### config.mk
export PLATFORM = ihp-sg13g2
export DESIGN_NAME = debounce_bank
export DESIGN_NICKNAME = d
export VERILOG_FILES = /design/src/rtl/debounce_bank.sv
export SDC_FILE = /design/constraint.sdc
export NUM_CORES = 1
export LEC_CHECK = 0
export ABC_CLOCK_PERIOD_IN_PS = 900
export BUFFER_PORTS_ARGS = -buffer_cell sg13g2_buf_4
export CAP_MARGIN = 20
export CELL_PAD_IN_SITES_DETAIL_PLACEMENT = 0
export CELL_PAD_IN_SITES_GLOBAL_PLACEMENT = 1
export CORE_ASPECT_RATIO = 1.5
export CORE_MARGIN = 20
export CORE_UTILIZATION = 43
export CTS_BUF_LIST = sg13g2_buf_2 sg13g2_buf_4 sg13g2_buf_8
export DETAILED_ROUTE_END_ITERATION = 10
export PLACE_DENSITY_LB_ADDON = 0.1
export SLEW_MARGIN = 20
export SYNTH_ARGS = -nofsm -noshare
export SYNTH_HDL_FRONTEND = slang
export SYNTH_SLANG_ARGS = --single-unit
### constraint.sdc
create_clock -name clk -period 0.9 [get_ports clk]
set_input_delay 0.045 -clock clk [delete_from_list [all_inputs] [get_ports clk]]
set_output_delay 0.045 -clock clk [all_outputs]
set_load 0.1 [all_outputs]
### src/rtl/debounce_bank.sv
// Multi-channel debouncer: two-flop synchroniser, shared prescaler sample tick and
// per-channel agreement counter, with edge strobes and sticky change flags.
module debounce_bank #(
    parameter int              CH   = 8,
    parameter int              DIV  = 50000,
    parameter int              CNT  = 4,
    parameter logic [CH-1:0]   INIT = {CH{1'b1}}
) (
    input  logic          clk,
    input  logic          reset,
    input  logic [CH-1:0] sig_i,
    input  logic [CH-1:0] evt_clr_i,
    output logic [CH-1:0] sig_o,
    output logic [CH-1:0] rise_o,
    output logic [CH-1:0] fall_o,
    output logic [CH-1:0] evt_o,
    output logic          tick_o
);

    localparam int            PW       = (DIV > 1) ? $clog2(DIV) : 1;
    localparam int            CW       = $clog2(CNT + 1);
    localparam logic [PW-1:0] PRE_LAST = PW'(DIV - 1);
    localparam logic [CW:0]   CNT_LAST = (CW + 1)'(CNT);

    logic [PW-1:0] presc_p0;
    logic [CH-1:0] sync_p0;
    logic [CH-1:0] sync_p1;
    logic [CW-1:0] cnt_p2 [CH];
    logic [CH-1:0] flip;

    // Stage 0: shared prescaler producing the registered sample strobe
    always_ff @(posedge clk) begin
        if (reset) begin
            presc_p0 <= '0;
            tick_o   <= 1'b0;
        end else begin
            tick_o   <= (presc_p0 == PRE_LAST);
            presc_p0 <= (presc_p0 == PRE_LAST) ? '0 : presc_p0 + 1'b1;
        end
    end

    // Stage 0/1: two-flop synchroniser for the asynchronous inputs
    always_ff @(posedge clk) begin
        if (reset) begin
            sync_p0 <= INIT;
            sync_p1 <= INIT;
        end else begin
            sync_p0 <= sig_i;
            sync_p1 <= sync_p0;
        end
    end

    // A channel flips on the tick that completes CNT consecutive disagreeing samples
    always_comb begin
        flip = '0;
        for (int n = 0; n < CH; n++) begin
            if (tick_o && (sync_p1[n] != sig_o[n]) &&
                (({1'b0, cnt_p2[n]} + 1'b1) >= CNT_LAST)) begin
                flip[n] = 1'b1;
            end
        end
    end

    // Stage 2: counters, debounced level, strobes and sticky flags
    always_ff @(posedge clk) begin
        if (reset) begin
            sig_o  <= INIT;
            rise_o <= '0;
            fall_o <= '0;
            evt_o  <= '0;
            for (int n = 0; n < CH; n++) begin
                cnt_p2[n] <= '0;
            end
        end else begin
            sig_o  <= sig_o ^ flip;
            rise_o <= flip & sync_p1;
            fall_o <= flip & ~sync_p1;
            // A new strobe wins over a simultaneous clear
            evt_o  <= flip | (evt_o & ~evt_clr_i);
            for (int n = 0; n < CH; n++) begin
                if (tick_o) begin
                    if ((sync_p1[n] == sig_o[n]) || flip[n]) begin
                        cnt_p2[n] <= '0;
                    end else begin
                        cnt_p2[n] <= cnt_p2[n] + 1'b1;
                    end
                end
            end
        end
    end

endmodule

==> results.cfg, run 1 <==
[die]
n_tap_cell = 0
die_h_microns = 195
die_w_microns = 143
core-area_sq_mm = 0.0155
io_pins = 51
dieArea_sq_mm = 0.0278
num_rows = 40
initial_core_util = 0.441

[cts]
clock-sinks = 89
cts_tree = built
path_clk_slew_ns = 0.03
cts.path.max_buffers = 2
cts_made_buffers = 17
clk_latency_ns = 0.23
cts-root-buf = buf_8
cts_max_level = 4

[setup_path]
crit_required_ns = 1.00
reg2reg_depth = 6
crit_fanout = 8
crit_type = flip-flop to flip-flop
cp-start-kind = flip-flop
cp.arrival_ns = 1.06
end_kind = flip-flop

[power_and_ir_drop]
peakVddDrop_v = 0.0192
cellLeakagePower_nw = 434
cellPowerDensity_mw_per_mm2 = 861

[status]
status = complete, but fails checks
violations = max-fanout violations, negative setup slack

[yosys]
synth_xor_area_frac = 0.0551
synth_mux_area_frac = 0.00530
yosysSeqAreaShare = 0.636
synth_compound_area_frac = 0.0609
synth_cells = 345
synth-simple-area-share = 0.217
synth-main-ff-cell = dfrbpq_1
synth-seq-cells = 89
syn-cell-area_sq_mm = 0.00685
yosysTopAreaCellShare = 0.636
synth_comb_area_leader = simple AND/OR/NAND/NOR gates
synth.area.top_cells = dfrbpq_1 (64%), nor2_1 (4.3%), a21oi_1 (3.0%)
yosysMostFrequentCell = dfrbpq_1
avgSynthCellArea_sq_um = 19.9
ys.warnings.count = 1
yosys-top-cells-count = dfrbpq_1 (89), nor2_1 (41), a21oi_1 (23), or2_1 (20)
synth_top_area_cell = dfrbpq_1
yosysUniqueCellTypes = 31

[timing]
max_slew_margin = 0.920
skew_ns = 0.00373
final_max_slew_viol_count = 0
finalCriticalPeriod_ns = 0.955
fanout_violations = 1
rsz0062_at_grt = yes
hold_viol = 0
setup_viol = 11
fin_ws_ns = -0.0547
tns_ns = -0.493
fmax_ghz = 1.05
finalCritPeriodShare = 1.06
worstMarginPinSlew_ns = 0.200
timing.hold.ws_ns = 0.0263

[detailed_routing]
ant_nets = 0
drc_errors = 0
drt-pass1-iter-count = 4
vias_per_cell = 4.83
routedWlPerCell_microns = 19.2
drt_wl_total_microns = 11000
drt-initial-drc-count = 132
vias = 2780

[worst_hold_path]
min_path_type = input pin to flip-flop
whs_path_depth = 3

[place]
dp_hpwl_microns = 8500
placed_cell_area_sq_mm = 0.00860
gp_congestion = 0.525
port_buffers = 50

[final_layout]
n_antenna_cell = 0
syn2layout_area_growth_pct = 36.7
design_area_sq_mm = 0.00937
drive_gt1_frac = 0.191
layout.nets = 581

[global_routing]
use_metal3 = 0.0838
grt_usage = 0.0570
grt_pass1_wl_microns = 17800
antenna_found_initial = 0
grt-ovfl-total = 0
grtUsagemetal2 = 0.150
grt.metal4_usage = 0.000808
grt_max_degree = 17
grt_pass1_vias = 2917
busiest_layer = Metal2

[flow_run]
cap_violations = 0
## path summary, 6_finish.rpt
kind,from,to,slack [ns]
setup / recovery,presc_p0[0]$_SDFF_PP0_,presc_p0[10]$_SDFF_PP0_,-0.05
hold / removal,evt_clr_i[6],evt_o[6]$_SDFF_PP0_,0.03
setup reg to reg,presc_p0[0]$_SDFF_PP0_,presc_p0[10]$_SDFF_PP0_,-0.05
hold reg to reg,sync_p1[7]$_SDFF_PP1_,fall_o[7]$_SDFF_PP0_,0.27
## stage by stage
step / power (mW) / std cells / utilization / setup slack, ns
final: 8.07 / 575 / 0.603 / -0.0547
after global placement: 5.53 / 525 / 0.554 / -0.0218
after global routing: 8.32 / 575 / 0.603 / -0.117
after detailed placement: 5.54 / 525 / 0.554 / -0.0606
after CTS: 8.13 / 566 / 0.596 / -0.0638
after floorplan: 5.46 / 433 / - / -0.0743
## cells by family after synthesis
| family | Yosys count |
|---|---|
| AND/OR/NAND/NOR | 162 |
| flip-flops | 89 |
| AO/OA/AOI/OAI | 43 |
| XOR/XNOR | 26 |
| buffers and inverters | 22 |
| multiplexers | 2 |
| other | 1 |
## placed cells by master (no fill, tap or decap), drive strengths merged
cell,n
buf,139
tiehi,89
dfrbpq,89
nor2,41
a21oi,23
or2,20
inv,17
nand2,14
xnor2,14
o21ai,13
nor3,13
nand2b,12
nand3,12
xor2,12
and2,11
nor4,10
dlygate4sd3,8
nand4,7
a21o,7
nand3b,5
nor2b,5
and4,4
or3,3
or4,3
and3,2
mux2,2
## flip-flops by register name, summed over array words and instances (netlist names)
signal and cells:
tick_o 1, cnt_p2 24, fall_o 8, evt_o 8
sync_p0 8, rise_o 8, presc_p0 16, sync_p1 8
sig_o 8
## layout make-up
type,count,area [sq um]
inverters,10,59.9
repair buffers,123,1430
multi-input cells,233,2350
fillers,832,6160
clock inverters,7,38.1
tie cells,89,646
flip-flops and latches,89,4380
clock buffers,24,464
## power breakdown
part | switching [mW] | internal [mW]
clock | 1.00 | 1.55
combinational | 0.114 | 0.107
sequential | 0.0157 | 5.29
total | 1.13 | 6.94
## critical path, cell delays in order, from the launching register on
cell	delay (ns)
dfrbpq_2	0.19
nand4_1	0.13
buf_4	0.12
nor4_2	0.12
a21o_2	0.16
buf_8	0.09
a21oi_1	0.03
## repair_timing
item / 4_1_cts / 5_1_grt
resized for setup: 1 / 10
setup endpoints to repair: 12 / 26
setup buffers: 2 / 10
pin swaps: 3 / 9
hold buffers: 8 / 0
hold endpoints to repair: 8 / 0
## metal layers
layer   wire [microns]  share of wire
Metal2            6400           0.58
Metal3            4520           0.41
Metal4             125          0.011
Metal5               0              0
Power figures use the tool's default switching activity.
==> inputs of run 2 (changes only) <==
--- a/config.mk
+++ b/config.mk
@@ -15,7 +15,7 @@
 export CORE_UTILIZATION = 43
 export CTS_BUF_LIST = sg13g2_buf_2 sg13g2_buf_4 sg13g2_buf_8
 export DETAILED_ROUTE_END_ITERATION = 10
-export PLACE_DENSITY_LB_ADDON = 0.1
+export PLACE_DENSITY_LB_ADDON = 0.3
 export SLEW_MARGIN = 20
 export SYNTH_ARGS = -nofsm -noshare
 export SYNTH_HDL_FRONTEND = slang
==> run 2 against run 1 <==
The flow still finishes with violations (max-fanout violations, negative setup slack). Worst hold slack lost 0.0046 ns. Critical path depth is the same. Worst setup slack gained 0.019 ns. Via count grew 1.1%. Die area is the same. Total power grew 0.22%. Combinational power grew 6%. Wire length grew 1.7%. Global-route usage shrank 0.051 points. Clock skew grew 0.0028 ns. Register-to-register slack gained 0.02 ns. Largest power group unchanged.
==> results.cfg, run 2 (synthesis results as in run 1) <==
[setup_path]
cp_cell_sequence = nand4_1, buf_4, nor4_2, a21o_2, buf_8, a21oi_2
max_stage_delay_ns = 0.19
crit_required_ns = 1.01
cp_slowest_cell = dfrbpq_2
cp_num_buf_inv = 2
cp-start-kind = flip-flop
cp_top_family = buffers and inverters
end_kind = flip-flop
cp.arrival_ns = 1.04
crit_type = flip-flop to flip-flop
crit_fanout = 7

[die]
n_tap_cell = 0
die_w_microns = 143
core-area_sq_mm = 0.0155
dieArea_sq_mm = 0.0278
num_rows = 40
die_h_microns = 195
io_pins = 51
initial_core_util = 0.441

[detailed_routing]
vias = 2810
drt-initial-drc-count = 139
wl_metal3_microns = 4440
vias_per_cell = 4.90
drt_wl_total_microns = 11200
ant_nets = 0
drt-pass1-iter-count = 4
drc_errors = 0
routedWlPerCell_microns = 19.6
wl_metal2_microns = 6630
wl_metal4_microns = 167

[power_and_ir_drop]
comb_power_share = 0.029
power.internal_mw = 6.95
peakVddDrop_v = 0.00947
cellPowerDensity_mw_per_mm2 = 863
switching_power_mw = 1.14
seqPwrFrac = 0.655
clockPowerShare = 0.316
switching_share = 0.141
power.total_mw = 8.09
cellLeakagePower_nw = 441

[final_layout]
multi_input_area_sq_mm = 0.00237
final_cell_mix = tiehi (89), dfrbpq_1 (77), buf_4 (54), buf_1 (48), nor2_1 (32)
n_antenna_cell = 0
drive_gt1_frac = 0.204
num-fill-cells = 813
final_common_cell = tiehi
largest_reg_flops = 24
syn2layout_area_growth_pct = 36.7
utilization = 0.603
design_area_sq_mm = 0.00937
layout.nets = 580
regMostFlops = cnt_p2
area.sequential_sq_mm = 0.00438
reg_top3 = cnt_p2 x24, presc_p0 x16

[timing]
setup_viol = 11
hold_viol = 0
skew_ns = 0.00649
rsz0062_at_grt = yes
fanout_violations = 1
fin_ws_ns = -0.0359
fmax_ghz = 1.07
timing.hold.ws_ns = 0.0217
finalCritPeriodShare = 1.04
finalCriticalPeriod_ns = 0.936
worstMarginPinSlew_ns = 0.210
max_slew_margin = 0.916
final_max_slew_viol_count = 0

[global_routing]
grt_pass1_wl_microns = 17400
antenna_found_initial = 0
grt_max_degree = 17
grt-ovfl-total = 0
grt_pass1_vias = 2762
grt_usage = 0.0565

[place]
gp_congestion = 0.514
port_buffers = 50
dp_hpwl_microns = 8500
dpl_worst_slack_ns = -0.0387
placed_cell_area_sq_mm = 0.00857

[worst_hold_path]
min_path_type = input pin to flip-flop

[flow_run]
cap_violations = 0

[cts]
path_clk_slew_ns = 0.03
cts.path.max_buffers = 2
cts_made_buffers = 17
clk_latency_ns = 0.23
clock-sinks = 89
cts_max_level = 4
cts_tree = built
cts-root-buf = buf_8

[status]
status = complete, but fails checks
violations = max-fanout violations, negative setup slack
[run 2: metal layers]
metal   track usage  share of wire  vias to the layer above
Metal1            -              -                     1600
Metal2        0.152           0.59                     1178
Metal3       0.0808           0.40                       32
Metal4            0          0.015                        0
Metal5            0              0                        -
[run 2: layout make-up]
cell class | count | area share
multi-input combinational | 233 | 0.253
timing repair buffer | 122 | 0.151
clock inverter | 7 | 0.00407
inverter | 10 | 0.00600
tie | 89 | 0.0689
sequential | 89 | 0.468
clock buffer | 24 | 0.0496
[run 2: through the flow]
step / setup TNS, ns / cells
2_1_floorplan: -0.966 / 433
3_3_place_gp: -0.197 / 524
3_5_place_dp: -0.271 / 524
4_1_cts: -0.449 / 564
5_1_grt: -1.09 / 574
6_report: -0.302 / 574
[run 2: path summary, 6_finish.rpt]
kind / startpoint / endpoint / slack [ns] / cells past startpoint
worst max register to register: presc_p0[2]$_SDFF_PP0_ / presc_p0[10]$_SDFF_PP0_ / -0.04 / 6
worst min register to register: sync_p1[7]$_SDFF_PP1_ / fall_o[7]$_SDFF_PP0_ / 0.26 / 1
worst min-delay path: evt_clr_i[2] / evt_o[2]$_SDFF_PP0_ / 0.02 / 3
worst max-delay path: presc_p0[2]$_SDFF_PP0_ / presc_p0[10]$_SDFF_PP0_ / -0.04 / 6
[run 2: worst register-to-register path, stage delays in order (launching register included)]
cell,delay [ns]
dfrbpq_2,0.19
nand4_1,0.11
buf_4,0.12
nor4_2,0.10
a21o_2,0.17
buf_8,0.10
a21oi_2,0.03
[run 2: power groups by stage]
stage               Combinational (mW)  Sequential, mW  Clock (mW)
detailed placement               0.190            5.35           0
global placement                 0.187            5.35           0
CTS                              0.219            5.30        2.61
finish                           0.234            5.30        2.55
floorplan                        0.109            5.35           0
global route                     0.261            5.30        2.76
[run 2: repair_timing]
item / CTS / global route
gates resized for setup: 15 / 3
hold endpoints to repair: 8 / 0
setup buffers: 1 / 10
hold buffers: 8 / 0
endpoints found under the setup margin: 15 / 20
pin swaps: 7 / 5
==> inputs of run 3 (changes only) <==
--- a/config.mk
+++ b/config.mk
@@ -11,11 +11,10 @@
 export CELL_PAD_IN_SITES_DETAIL_PLACEMENT = 0
 export CELL_PAD_IN_SITES_GLOBAL_PLACEMENT = 1
 export CORE_ASPECT_RATIO = 1.5
-export CORE_MARGIN = 20
 export CORE_UTILIZATION = 43
 export CTS_BUF_LIST = sg13g2_buf_2 sg13g2_buf_4 sg13g2_buf_8
 export DETAILED_ROUTE_END_ITERATION = 10
-export PLACE_DENSITY_LB_ADDON = 0.3
+export PLACE_DENSITY = 0.8
 export SLEW_MARGIN = 20
 export SYNTH_ARGS = -nofsm -noshare
 export SYNTH_HDL_FRONTEND = slang
==> run 3 against run 2 <==
The flow still finishes with violations (max-fanout violations, negative setup slack). Cell count shrank 1.4%. Sequential share of layout area rose by 0.37 points. Combinational power is 6% lower. Non-clock buffer count shrank 8. Critical path type unchanged. Maximum frequency is 1.2% lower. Clock skew fell by 0.00065 ns. Largest cell class unchanged. Worst setup slack got worse by 0.011 ns.
==> results.cfg, run 3 (synthesis results as in run 1) <==
[global_routing]
grt_pass1_wl_microns = 17400
busiest_layer = Metal2
antenna_found_initial = 0
grt-ovfl-total = 0
grt_usage = 0.0601
grt_max_degree = 17
grt.metal4_usage = 0
grtUsagemetal2 = 0.162
grt_pass1_vias = 2854
use_metal3 = 0.0883

[worst_hold_path]
whs_path_depth = 3
min_path_type = input pin to flip-flop
min-delay-start = evt_clr_i[6]
min_to = evt_o[6]$_SDFF_PP0_

[detailed_routing]
ant_nets = 0
drt-pass1-iter-count = 4
wl_metal4_microns = 139
wl_metal3_microns = 4350
drc_errors = 0
drt-initial-drc-count = 117
drt_wl_total_microns = 10800
vias_per_cell = 4.78
vias = 2708
routedWlPerCell_microns = 19.1
wl_metal2_microns = 6300

[timing]
setup_viol = 11
worstMarginPinSlew_ns = 0.215
rsz0062_at_grt = yes
final_max_slew_viol_count = 0
finalCriticalPeriod_ns = 0.947
fanout_violations = 1
hold_viol = 0
fin_ws_ns = -0.0470
finalCritPeriodShare = 1.05
fmax_ghz = 1.06
skew_ns = 0.00584
max_slew_margin = 0.914
tns_ns = -0.454

[power_and_ir_drop]
seqPwrFrac = 0.657
comb_power_share = 0.027
switching_share = 0.140
switching_power_mw = 1.13
cellPowerDensity_mw_per_mm2 = 867
power.total_mw = 8.07
power.internal_mw = 6.94
cellLeakagePower_nw = 448
peakVddDrop_v = 0.00787
clockPowerShare = 0.316

[die]
n_tap_cell = 0
core-area_sq_mm = 0.0155
die_h_microns = 190
dieArea_sq_mm = 0.0262
num_rows = 40
die_w_microns = 138
io_pins = 51
initial_core_util = 0.441

[setup_path]
cp_slowest_cell = nand3_1
r2r-start = presc_p0[6]$_SDFF_PP0_
cp_cell_sequence = nand3_1, buf_1, nor3_1, xnor2_1, nor2_2
end_kind = flip-flop
max_stage_delay_ns = 0.20
cp.arrival_ns = 1.06
crit_required_ns = 1.01
reg2reg_depth = 5
cp-start-kind = flip-flop
r2r_setup_slack_ns = -0.05
crit_type = flip-flop to flip-flop
crit_fanout = 5
r2r_end = presc_p0[11]$_SDFF_PP0_

[final_layout]
layout.nets = 572
final_common_cell = tiehi
regMostFlops = cnt_p2
n_antenna_cell = 0
num-fill-cells = 798
drive_gt1_frac = 0.200
final_cell_mix = tiehi (89), dfrbpq_1 (76), buf_4 (50), buf_1 (44), nor2_1 (33)
largest_reg_flops = 24
syn2layout_area_growth_pct = 35.7
design_area_sq_mm = 0.00930
reg_top3 = cnt_p2 x24, presc_p0 x16
area.sequential_sq_mm = 0.00438
multi_input_area_sq_mm = 0.00237

[status]
status = complete, but fails checks
violations = max-fanout violations, negative setup slack

[cts]
clk_latency_ns = 0.23
cts_made_buffers = 17
cts.path.max_buffers = 2
path_clk_slew_ns = 0.03
cts_tree = built
cts-root-buf = buf_8
cts_max_level = 4
clock-sinks = 89

[place]
port_buffers = 50
gp_congestion = 0.504
placed_cell_area_sq_mm = 0.00859
dp_hpwl_microns = 8100

[flow_run]
cap_violations = 0
run 3: worst max path at each step:
stage | start | end | slack, ns | depth (start not counted)
final | presc_p0[6]$_SDFF_PP0_ | presc_p0[11]$_SDFF_PP0_ | -0.05 | 5
after global routing | presc_p0[0]$_SDFF_PP0_ | presc_p0[13]$_SDFF_PP0_ | -0.14 | 6
after CTS | presc_p0[0]$_SDFF_PP0_ | presc_p0[4]$_SDFF_PP0_ | -0.06 | 6
after detailed placement | presc_p0[3]$_SDFF_PP0_ | presc_p0[9]$_SDFF_PP0_ | -0.06 | 6
after global placement | presc_p0[3]$_SDFF_PP0_ | presc_p0[15]$_SDFF_PP0_ | -0.04 | 5
after floorplan | sig_o[7]$_SDFF_PP1_ | sig_o[7]$_SDFF_PP1_ | -0.07 | 4
run 3: power by group through the flow:
stage	clock network [mW]	registers, mW	logic (mW)
after floorplan	0	5.35	0.109
after global placement	0	5.35	0.190
after global routing	2.78	5.30	0.250
after detailed placement	0	5.35	0.192
final	2.54	5.30	0.221
after CTS	2.64	5.30	0.216
run 3: final cells by class:
| class | instances | area share |
|---|---|---|
| clock inverter | 7 | 0.00410 |
| inverter | 10 | 0.00644 |
| multi-input combinational | 233 | 0.254 |
| clock buffer | 24 | 0.0499 |
| sequential | 89 | 0.471 |
| timing repair buffer | 114 | 0.144 |
| tie | 89 | 0.0694 |
run 3: worst max-delay path, delay by kind of cell, from the launching register on:
kind | cells | cell delay, ns
simple gates | 3 | 0.38
buf+inv | 1 | 0.13
xor+xnor | 1 | 0.13
flops | 1 | 0.19
run 3: through the flow:
stage	hold slack [ns]	utilization	std cells	setup slack, ns
after floorplan	0.150	-	433	-0.0743
after global placement	0.222	0.553	525	-0.0375
after detailed placement	0.226	0.553	525	-0.0641
after CTS	0.0101	0.595	565	-0.0635
after global routing	0.00377	0.599	566	-0.142
final	0.0249	0.599	566	-0.0470
run 3: repair_timing:
item / in CTS / in global routing
hold buffers: 8 / 0
endpoints found under the hold margin: 8 / 0
setup buffers: 1 / 1
setup endpoints to repair: 12 / 29
pin swaps: 4 / 2
gates resized for setup: 6 / 10
run 3: per-layer routing:
metal   vias up  share of wire
Metal1     1581              -
Metal4        0          0.013
Metal5        -              0
Metal2     1110           0.58
Metal3       17           0.40
